--- config.mk ---
export PLATFORM = ihp-sg13g2
export DESIGN_NAME = adder_serial_chunked
export DESIGN_NICKNAME = d
export VERILOG_FILES = /design/src/rtl/adder_serial_chunked.sv
export SDC_FILE = /design/constraint.sdc
export NUM_CORES = 1
export LEC_CHECK = 0
export ABC_AREA = 1
export BUFFER_PORTS_ARGS = -buffer_cell sg13g2_buf_2
export CORE_UTILIZATION = 43
export DETAILED_ROUTE_END_ITERATION = 8
export GPL_ROUTABILITY_DRIVEN = 0
export MAX_ROUTING_LAYER = Metal4
export PLACE_DENSITY = 0.67
export SYNTH_ARGS = -nofsm -noshare
export SYNTH_HDL_FRONTEND = slang
export SYNTH_SLANG_ARGS = --single-unit
--- constraint.sdc ---
create_clock -name clk_i -period 4.7 [get_ports clk_i]
set_input_delay 0.705 -clock clk_i [delete_from_list [all_inputs] [get_ports clk_i]]
set_output_delay 0.705 -clock clk_i [all_outputs]
set_load 0.01 [all_outputs]
--- src/rtl/adder_serial_chunked.sv ---
// ---------------------------------------------------------------------------
// adder_serial_chunked
//
// Multi-cycle adder. It sums two WIDTH-bit operands CHUNK bits per clock and
// carries between chunks through a one-bit register. Operands are accepted
// over a valid/ready handshake. The result is offered over a second
// valid/ready handshake and is held until downstream accepts it.
//
// Parameters:
//   WIDTH  operand and sum width (>= 1, multiple of CHUNK)
//   CHUNK  bits added per cycle (1 .. WIDTH)
//
// Ports:
//   clk_i    rising-edge clock
//   rst_ni   asynchronous active-low reset
//   valid_i  operands valid           ready_o  block idle, operands accepted
//   A_i,B_i  operands                 cin_i    carry in
//   valid_o  result valid             ready_i  downstream takes result
//   SUM_o    registered sum           cout_o   registered final carry out
//
// Optional feature (macro ADDER_SERIAL_SUB_EN):
//   Adds input sub_i, captured together with the operands. When sub_i=1 the
//   block computes A + ~B + 1 and ignores cin_i. cout_o=1 then means no
//   borrow.
// ---------------------------------------------------------------------------
module adder_serial_chunked #(
  parameter int WIDTH = 32,
  parameter int CHUNK = 8
) (
  input  logic             clk_i,
  input  logic             rst_ni,
  input  logic             valid_i,
  output logic             ready_o,
  input  logic [WIDTH-1:0] A_i,
  input  logic [WIDTH-1:0] B_i,
  input  logic             cin_i,
`ifdef ADDER_SERIAL_SUB_EN
  input  logic             sub_i,
`endif
  output logic             valid_o,
  input  logic             ready_i,
  output logic [WIDTH-1:0] SUM_o,
  output logic             cout_o
);

  localparam int NCHUNK = WIDTH / CHUNK;
  localparam int CW     = (NCHUNK > 1) ? $clog2(NCHUNK) : 1;
  localparam logic [CW-1:0] LAST = CW'(NCHUNK - 1);

  typedef enum logic [1:0] {IDLE, BUSY, DONE} state_t;

  state_t state_q, state_d;

  // Operands and sum are stored as CHUNK-wide slices, so the active chunk
  // can be selected directly by the counter.
  logic [NCHUNK-1:0][CHUNK-1:0] a_q, a_d;
  logic [NCHUNK-1:0][CHUNK-1:0] b_q, b_d;
  logic [NCHUNK-1:0][CHUNK-1:0] sum_q, sum_d;
  logic                         carry_q, carry_d;
  logic                         cout_q, cout_d;
  logic [CW-1:0]                cnt_q, cnt_d;

  logic [CHUNK:0] chunk_sum;
  logic           b_inv;
  logic           cin_eff;

  // Subtraction is a + ~b + 1. B is inverted and the carry is forced at
  // capture, so the BUSY datapath is the same for add and subtract.
`ifdef ADDER_SERIAL_SUB_EN
  assign b_inv   = sub_i;
  assign cin_eff = sub_i ? 1'b1 : cin_i;
`else
  assign b_inv   = 1'b0;
  assign cin_eff = cin_i;
`endif

  assign chunk_sum = {1'b0, a_q[cnt_q]} + {1'b0, b_q[cnt_q]}
                   + {{CHUNK{1'b0}}, carry_q};

  // NOTE: every signal driven here first receives its default (hold)
  // value. A path that leaves a signal unassigned would infer a latch.
  always_comb begin
    state_d = state_q;
    a_d     = a_q;
    b_d     = b_q;
    sum_d   = sum_q;
    carry_d = carry_q;
    cout_d  = cout_q;
    cnt_d   = cnt_q;

    unique case (state_q)
      IDLE: begin
        if (valid_i) begin
          a_d     = A_i;
          b_d     = B_i ^ {WIDTH{b_inv}};
          carry_d = cin_eff;
          cnt_d   = '0;
          state_d = BUSY;
        end
      end
      BUSY: begin
        sum_d[cnt_q] = chunk_sum[CHUNK-1:0];
        carry_d      = chunk_sum[CHUNK];
        if (cnt_q == LAST) begin
          cout_d  = chunk_sum[CHUNK];
          cnt_d   = '0;
          state_d = DONE;
        end else begin
          cnt_d = cnt_q + CW'(1);
        end
      end
      DONE: begin
        if (ready_i) state_d = IDLE;
      end
      default: state_d = IDLE;
    endcase
  end

  // NOTE: sequential state uses non-blocking assignments only. Every
  // register then samples pre-edge values, whatever order they are
  // written in.
  always_ff @(posedge clk_i or negedge rst_ni) begin
    if (!rst_ni) begin
      state_q <= IDLE;
      a_q     <= '0;
      b_q     <= '0;
      sum_q   <= '0;
      carry_q <= 1'b0;
      cout_q  <= 1'b0;
      cnt_q   <= '0;
    end else begin
      state_q <= state_d;
      a_q     <= a_d;
      b_q     <= b_d;
      sum_q   <= sum_d;
      carry_q <= carry_d;
      cout_q  <= cout_d;
      cnt_q   <= cnt_d;
    end
  end

  assign ready_o = (state_q == IDLE);
  assign valid_o = (state_q == DONE);
  assign SUM_o   = sum_q;
  assign cout_o  = cout_q;

endmodule

==> results of run 1 <==
[critical path: cells and delay by family (launching register included)]
family	cells	cell delay, ps
AND/OR/NAND/NOR	15	900
buffers and inverters	2	310
flip-flops	1	210
AO/OA/AOI/OAI	3	300
XOR/XNOR	1	190
[placed cells by master (no fill, tap or decap), drive strengths merged, types with 14 or more instances in the layout]
master	instances
buf	161
dfrbpq	102
a22oi	14
inv	25
nand3	16
nand2	101
nor2	15
o21ai	40
mux2	61
[worst max-delay path by stage]
| stage | from | to | slack, ps | cells after the start |
|---|---|---|---|---|
| 5_1_grt | cnt_q[1]$_DFFE_PN0P_ | SUM_o[7]$_DFFE_PN0P_ | 2440 | 21 |
| 2_1_floorplan | cnt_q[0]$_DFFE_PN0P_ | SUM_o[31]$_DFFE_PN0P_ | 3090 | 21 |
| 3_5_place_dp | cnt_q[1]$_DFFE_PN0P_ | SUM_o[7]$_DFFE_PN0P_ | 2690 | 21 |
| 3_3_place_gp | valid_i | a_q[7]$_DFFE_PN0P_ | 2790 | 6 |
| 4_1_cts | cnt_q[1]$_DFFE_PN0P_ | SUM_o[7]$_DFFE_PN0P_ | 2680 | 21 |
| 6_report | cnt_q[1]$_DFFE_PN0P_ | SUM_o[7]$_DFFE_PN0P_ | 2680 | 21 |
[registers in the layout, indices dropped and copies added (netlist names)]
signal and cells:
SUM_o 32, a_q 32, b_q 32, carry_q 1, cnt_q 2, cout_o 1, state_q 2
[area by class of cell]
class / instances / area, um^2 / share of cell area, %
clock inverter: 10 / 54.4 / 0.561
timing repair buffer: 144 / 1230 / 12.7
sequential: 102 / 5000 / 51.5
inverter: 15 / 83.5 / 0.859
multi-input combinational: 272 / 2950 / 30.4
clock buffer: 17 / 392 / 4.04
[kinds of logic after synthesis]
family / count (synthesis)
xor gates and xnor gates: 13
and+or+nand+nor: 136
DFF: 102
AOI/OAI and AO/OA: 62
muxes: 61
buffers and inverters: 33
[through the flow]
step,util [%],instance area [um^2],hold WS [ps]
detailed placement,49.4,9260,280
finish,51.8,9710,290
CTS,51.8,9710,293
global placement,49.4,9260,277
floorplan,-,8200,271
global route,51.8,9710,306
[routing by layer]
metal	vias to the layer above	track usage, %	part of all wire (%)
Metal2	1509	17.4	51
Metal1	1756	-	-
Metal4	0	0.180	1.2
Metal3	24	12.0	48
Metal5	-	-	0
==> flow_metrics.env, run 1 <==
export IMPL_antenna_left=0
export IMPL_clockBufferDepth=2
export IMPL_die_x_um=173
export IMPL_maxCapViolCount=0
export IMPL_drt_iter0_markers=186
export IMPL_maxSlewHeadroom_pct=88.1
export IMPL_syn_num_nets=476
export IMPL_insertion_delay_ps=350
export IMPL_post_drt_wl_per_cell_um=27.7
export IMPL_post_cts_setup_buffer_count=0
export IMPL_max_stage_delay_ps=210
export IMPL_die_area_um2=30000
export IMPL_drt_metal2_wl_um=7870
export IMPL_nWellTaps=0
export IMPL_clk_pin_slew_ps=40
export IMPL_setup_tns_ps=0
export IMPL_syn_mean_instance_area_um2=20.2
export IMPL_min_from="SUM_o[28]$_DFFE_PN0P_"
export IMPL_portBuffers=103
export IMPL_worst_path_most_repeated_cell="nand2_2"
export IMPL_wl_metal3_um=7480
export IMPL_final_nets=621
export IMPL_start_util_pct=43.7
export IMPL_drt_wl_total_um=15500
export IMPL_synthXorXnorAreaFrac_pct=2.30
export IMPL_hold_end="SUM_o[28]$_DFFE_PN0P_"
export IMPL_r2r_slack_ps=2680
export IMPL_muxShareOfSynthArea_pct=13.5
export IMPL_dpl_cell_count=533
export IMPL_synthesis_area_um2=8200
export IMPL_clock_root_buffer="buf_4"
export IMPL_overflow=0
export IMPL_end_kind="flip-flop"
export IMPL_grt_first_pass_wirelength_um=24500
export IMPL_pre_cts_slack_ps=2690
export IMPL_synth_most_common_cell="dfrbpq_1"
export IMPL_crit_chain="buf_1, nor2_2, buf_1, nand2_1, o21ai_1, nor2_1, nand2_1, nand2_2, o21ai_1, nand2_1, nand2_2, nand2_2, nand2_2, nand2_2, nand2_2, nand2_2, nand2_2, nand2_2, nand2_1, xor2_1, o21ai_1"
export IMPL_synth_top_flop_cell="dfrbpq_1"
export IMPL_tritoncts="done"
export IMPL_yosys_area_top_type="dfrbpq_1"
export IMPL_rsz0062_at_grt="false"
export IMPL_cp_arrival_ps=2240
export IMPL_violations="max-fanout violations"
export IMPL_fin_cells=560
export IMPL_cts_max_level=4
export IMPL_whs_path_depth=2
export IMPL_grt_max_degree=17
export IMPL_syn_to_final_growth_pct=18.4
export IMPL_finalHoldViolCount=0
export IMPL_postCtsHoldBufs=0
export IMPL_synth_comb_area_leader="multiplexers"
export IMPL_dieHeight_um=173
export IMPL_r2r_end="SUM_o[7]$_DFFE_PN0P_"
export IMPL_antenna_cells=0
export IMPL_fanout_violations=1
export IMPL_via_per_inst=5.87
export IMPL_synth_cell_type_count=20
export IMPL_setup_viol=0
export IMPL_path_class="reg2reg"
export IMPL_ys_warn_count=1
export IMPL_post_cts_resized=0
export IMPL_grt_use_total_pct=10.1
export IMPL_dr_pass1_iters=4
export IMPL_synth_compound_area_share_pct=7.23
export IMPL_min_period_over_period_pct=43.0
export IMPL_synth_area_top_cells="dfrbpq_1 61%, mux2_1 13%, nand2_1 8.1%, o21ai_1 4.4%, a22oi_1 1.9%"
export IMPL_synth_cells=407
export IMPL_netlist_top_cells_count="102 x dfrbpq_1, 92 x nand2_1, 61 x mux2_1"
export IMPL_worst_slack_ps=2680
export IMPL_period_minus_slack_ps=2020
export IMPL_fin_skew_ps=4.27
export IMPL_fillers=1072
export IMPL_clock_sinks=102
export IMPL_grt_pass1_vias=3614
export IMPL_path_max_fanout=8
export IMPL_tightest_slew_ps=299
export IMPL_row_count=36
export IMPL_wl_metal4_um=183
export IMPL_core_um2=18700
export IMPL_synthDominantCellAreaShare_pct=60.9
export IMPL_crit_required_ps=4920
export IMPL_ff2ff_path_depth=21
export IMPL_io_pins=104
export IMPL_ys_seq_elements=102
export IMPL_drc_errors=0
export IMPL_seq_area_frac_synth_pct=60.9
export IMPL_maxSlewViolCount=0
export IMPL_outcome="finished with violations"
export IMPL_critPathSlowestCell="dfrbpq_1"
export IMPL_dp_hpwl_um=12400
export IMPL_vias=3289
export IMPL_yosys_area_share_simple_pct=13.0
export IMPL_antenna_found_initial=0
export IMPL_startpoint_type="flip-flop"
export IMPL_r2r_start="cnt_q[1]$_DFFE_PN0P_"
export IMPL_clock_fmax_mhz=495
export IMPL_holdCritPathClass="reg2reg"
export IMPL_drive_above_1_share_pct=23.6
export IMPL_cts_buffers=17
Power of run 1 is not shown: default switching activity piles up to over one toggle a cycle in this logic, so the estimate is an artifact.
==> run 2: changes to the inputs <==
- ABC_AREA: 1 -> 0
- PLACE_DENSITY: 0.67 -> 0.66
- clock period: 4.7 -> 1.88 ns (I/O delays scaled with it)
==> flow_metrics.env, run 2 <==
export IMPL_outcome="finished with violations"
export IMPL_violations="max-fanout violations"
export IMPL_grt_first_pass_wirelength_um=26800
export IMPL_vias=3489
export IMPL_antenna_cells=0
export IMPL_cts_max_level=4
export IMPL_path_class="reg2reg"
export IMPL_die_x_um=179
export IMPL_antenna_found_initial=0
export IMPL_drt_iter0_markers=205
export IMPL_io_pins=104
export IMPL_antenna_left=0
export IMPL_end_kind="flip-flop"
export IMPL_overflow=0
export IMPL_netlist_top_cells_count="102 x dfrbpq_1, 80 x mux2_1, 24 x nor2_1"
export IMPL_synth_top_flop_cell="dfrbpq_1"
export IMPL_tightest_slew_ps=394
export IMPL_dieHeight_um=179
export IMPL_whs_path_depth=2
export IMPL_start_util_pct=44.5
export IMPL_grt_use_total_pct=10.3
export IMPL_cp_arrival_ps=1970
export IMPL_post_drt_wl_per_cell_um=31.5
export IMPL_mostFrequentLayoutCells="111 x buf_2, 102 x dfrbpq_1, 80 x mux2_1"
export IMPL_nWellTaps=0
export IMPL_period_minus_slack_ps=1800
export IMPL_synth_area_top_cells="dfrbpq_1 56%, mux2_1 16%, mux4_1 6.8%, nor2_1 1.9%, xnor2_1 1.8%"
export IMPL_ys_seq_elements=102
export IMPL_dr_pass1_iters=4
export IMPL_maxCapViolCount=0
export IMPL_ys_warn_count=1
export IMPL_postCtsHoldBufs=0
export IMPL_grt_pass1_vias=3790
export IMPL_fanout_violations=1
export IMPL_final_common_cell="buf_2"
export IMPL_synth_most_common_cell="dfrbpq_1"
export IMPL_final_nets=612
export IMPL_rsz0062_at_grt="false"
export IMPL_ff2ff_path_depth=8
export IMPL_yosys_area_top_type="dfrbpq_1"
export IMPL_setup_tns_ps=0
export IMPL_portBuffers=103
export IMPL_die_area_um2=32200
export IMPL_drt_wl_total_um=17300
export IMPL_min_period_over_period_pct=95.6
export IMPL_whs_ps=138
export IMPL_clock_root_buffer="buf_8"
export IMPL_clock_fmax_mhz=556
export IMPL_syn_num_nets=460
export IMPL_syn_to_final_growth_pct=20.6
export IMPL_via_per_inst=6.33
export IMPL_r2r_slack_ps=80
export IMPL_path_max_fanout=8
export IMPL_row_count=37
export IMPL_synthesis_area_um2=8970
export IMPL_synth_cells=391
export IMPL_dp_hpwl_um=14100
export IMPL_drive_above_1_share_pct=24.5
export IMPL_insertion_delay_ps=290
export IMPL_fillers=1061
export IMPL_clockBufferDepth=2
export IMPL_drc_errors=0
export IMPL_crit_required_ps=2050
export IMPL_grt_max_degree=17
export IMPL_tritoncts="done"
export IMPL_setup_viol=0
export IMPL_maxSlewViolCount=0
export IMPL_cts_buffers=17
export IMPL_synth_cell_type_count=33
export IMPL_startpoint_type="flip-flop"
export IMPL_synthDominantCellAreaShare_pct=55.7
export IMPL_holdCritPathClass="in2reg"
export IMPL_maxSlewHeadroom_pct=84.3
export IMPL_seq_area_frac_synth_pct=55.7
export IMPL_core_um2=20100
export IMPL_syn_mean_instance_area_um2=22.9
export IMPL_clock_sinks=102
export IMPL_clk_pin_slew_ps=30
export IMPL_finalHoldViolCount=0
export IMPL_fin_skew_ps=6.60
## run 2: final cells by class
type                            instances  area [um^2]  area share (%)
Clock buffer                           17          749            6.92
Multi-Input combinational cell        256         3630            33.5
Timing Repair Buffer                  159         1360            12.5
Sequential cell                       102         5000            46.2
Inverter                                7         38.1           0.352
Clock inverter                         10         54.4           0.503
## run 2: metrics by stage
step	instance area, um^2	utilization [%]	instances	worst slack (ps)
after floorplan	8970	-	391	405
after global placement	9960	49.5	517	131
after detailed placement	9960	49.5	517	48.7
after CTS	10800	53.5	544	63.4
after global routing	10800	53.7	551	4.06
final	10800	53.7	551	82.2
## run 2: routing by layer
metal,routed length [um],track usage [%],up-vias,part of all wire (%)
Metal1,-,-,1827,-
Metal3,8370,12.7,72,48
Metal5,0,-,-,0
Metal4,399,0,0,2.3
Metal2,8560,17.6,1590,49
## run 2: final timing paths
check,end,from
worst min register to register,SUM_o[30]$_DFFE_PN0P_,SUM_o[30]$_DFFE_PN0P_
worst max register to register,SUM_o[12]$_DFFE_PN0P_,cnt_q[1]$_DFFE_PN0P_
worst min-delay path,state_q[1]$_DFFE_PN0P_,ready_i
worst max-delay path,SUM_o[12]$_DFFE_PN0P_,cnt_q[1]$_DFFE_PN0P_
max in group asynchronous,a_q[7]$_DFFE_PN0P_,rst_ni
min in group asynchronous,b_q[5]$_DFFE_PN0P_,rst_ni
## run 2: worst max-delay path: stages (launching register included)
cell,delay (ps)
dfrbpq_1,190
buf_1,210
mux4_1,350
a21o_1,170
a21o_1,120
a21o_2,190
buf_1,120
xnor2_1,190
mux2_1,150
## run 2: cells by family after synthesis
group | count (synthesis) | share of synthesized area (%)
flip-flops | 102 | 55.7
buffers and inverters | 33 | 3.90
XOR/XNOR | 14 | 2.27
AO/OA/AOI/OAI | 46 | 5.35
AND/OR/NAND/NOR | 100 | 9.81
multiplexers | 96 | 23.0
## run 2: what timing repair did
action / in CTS / in global routing
endpoints found under the hold margin: 0 / 0
setup buffers: 0 / 7
setup endpoints to repair: 0 / 16
gates resized for setup: 0 / 2
Power of run 2 is left out for the same reason.
==> run 3: changes to the inputs <==
- CORE_UTILIZATION: 43 -> 34
- PLACE_DENSITY: 0.66 -> unset
- REMOVE_ABC_BUFFERS: unset -> 1
==> flow_metrics.env, run 3 (synthesis results as in run 2) <==
export IMPL_outcome="finished with violations"
export IMPL_violations="max-fanout violations"
export IMPL_antenna_found_initial=0
export IMPL_drt_wl_total_um=17900
export IMPL_endpoint="SUM_o[14]$_DFFE_PN0P_"
export IMPL_cp_startpoint="cnt_q[1]$_DFFE_PN0P_"
export IMPL_drc_errors=0
export IMPL_maxSlewViolCount=0
export IMPL_max_stage_delay_ps=370
export IMPL_cts_buffers=17
export IMPL_fanout_violations=1
export IMPL_dp_hpwl_um=14300
export IMPL_final_nets=607
export IMPL_crit_chain="buf_1, mux4_1, xnor2_1, or2_2, nor2_2, a221oi_1, a21oi_1"
export IMPL_critPathSlowestCell="mux4_1"
export IMPL_post_cts_setup_buffer_count=0
export IMPL_r2r_slack_ps=110
export IMPL_grt_max_degree=17
export IMPL_setup_tns_ps=0
export IMPL_row_count=42
export IMPL_drive_above_1_share_pct=24.5
export IMPL_io_pins=104
export IMPL_antenna_left=0
export IMPL_clock_root_buffer="buf_8"
export IMPL_ff2ff_path_depth=7
export IMPL_dr_pass1_iters=4
export IMPL_overflow=0
export IMPL_clock_sinks=102
export IMPL_syn_to_final_growth_pct=20.4
export IMPL_drt_iter0_markers=166
export IMPL_cp_arrival_ps=1940
export IMPL_via_per_inst=6.21
export IMPL_grt_pass1_vias=3785
export IMPL_antenna_cells=0
export IMPL_nWellTaps=0
export IMPL_crit_required_ps=2050
export IMPL_finalHoldViolCount=0
export IMPL_grt_first_pass_wirelength_um=27500
export IMPL_clock_fmax_mhz=565
export IMPL_dieHeight_um=197
export IMPL_vias=3391
export IMPL_path_class="reg2reg"
export IMPL_mostFrequentLayoutCells="109 x buf_2, 102 x dfrbpq_1, 80 x mux2_1"
export IMPL_postCtsHoldBufs=0
export IMPL_fin_skew_ps=17.5
export IMPL_rsz0062_at_grt="false"
export IMPL_fin_area_um2=10800
export IMPL_tightest_slew_ps=319
export IMPL_period_minus_slack_ps=1770
export IMPL_final_common_cell="buf_2"
export IMPL_setup_viol=0
export IMPL_wl_metal3_um=8450
export IMPL_start_util_pct=34.9
export IMPL_placed_area_um2=10000
export IMPL_end_kind="flip-flop"
export IMPL_tritoncts="done"
export IMPL_die_x_um=197
export IMPL_portBuffers=103
export IMPL_clk_pin_slew_ps=30
export IMPL_r2r_start="cnt_q[1]$_DFFE_PN0P_"
export IMPL_path_max_fanout=6
export IMPL_min_period_over_period_pct=94.1
export IMPL_maxCapViolCount=0
export IMPL_holdCritPathClass="in2reg"
export IMPL_core_um2=25700
export IMPL_cts_max_level=4
export IMPL_grt_use_total_pct=8.84
export IMPL_r2r_end="SUM_o[14]$_DFFE_PN0P_"
export IMPL_post_cts_resized=0
export IMPL_insertion_delay_ps=310
export IMPL_post_drt_wl_per_cell_um=32.8
export IMPL_drt_metal2_wl_um=9270
export IMPL_maxSlewHeadroom_pct=87.3
export IMPL_wl_metal4_um=178
export IMPL_clockBufferDepth=2
export IMPL_die_area_um2=39000
export IMPL_startpoint_type="flip-flop"
[run 3: cell count changes in the layout (fill, tap and decap cells not counted)]
cell     change
buf_1        -6
a21o_2       -1
buf_4        +3
nor2b_2      -1
a21o_1       +1
nor2b_1      +1
buf_2        -2
[run 3: per-layer routing]
metal   GRT usage, %  part of all wire (%)  vias to the layer above
Metal1             -                     -                     1818
Metal5             -                     0                        -
Metal2          15.3                    52                     1535
Metal4        0.0455                  0.99                        0
Metal3          10.7                    47                       38
[run 3: worst max-delay path, delay by kind of cell, from the launching register on]
family | cells | cell delay (ps)
AO/OA/AOI/OAI | 2 | 430
multiplexers | 1 | 370
buffers and inverters | 1 | 230
XOR/XNOR | 1 | 210
flip-flops | 1 | 200
AND/OR/NAND/NOR | 2 | 200
[run 3: final cells by class]
type,instances,area (um^2)
multi-input cells,256,3630
inverters,7,38.1
flip-flops and latches,102,5000
clock inverters,10,54.4
clock buffers,17,749
fillers,1536,14900
repair buffers,154,1340
[run 3: how the worst min path moves through the flow]
stage                             endpoint  slack, ps                  start  depth (start not counted)
floorplan            SUM_o[30]$_DFFE_PN0P_        290  SUM_o[30]$_DFFE_PN0P_                          2
global placement      SUM_o[3]$_DFFE_PN0P_        300   SUM_o[3]$_DFFE_PN0P_                          2
detailed placement    SUM_o[3]$_DFFE_PN0P_        290   SUM_o[3]$_DFFE_PN0P_                          2
CTS                 state_q[1]$_DFFE_PN0P_        110                ready_i                          2
global route           a_q[10]$_DFFE_PN0P_        100                A_i[10]                          2
finish              state_q[1]$_DFFE_PN0P_        130                ready_i                          2
[run 3: per-stage QoR]
step	setup slack, ps	hold slack (ps)	util [%]	std cells
6_report	111	130	42.1	546
3_5_place_dp	106	295	38.9	519
4_1_cts	84.3	110	42.1	546
2_1_floorplan	-300	288	-	365
3_3_place_gp	217	296	38.9	519
5_1_grt	2.61	103	42.1	546
Power of run 3 is left out for the same reason.
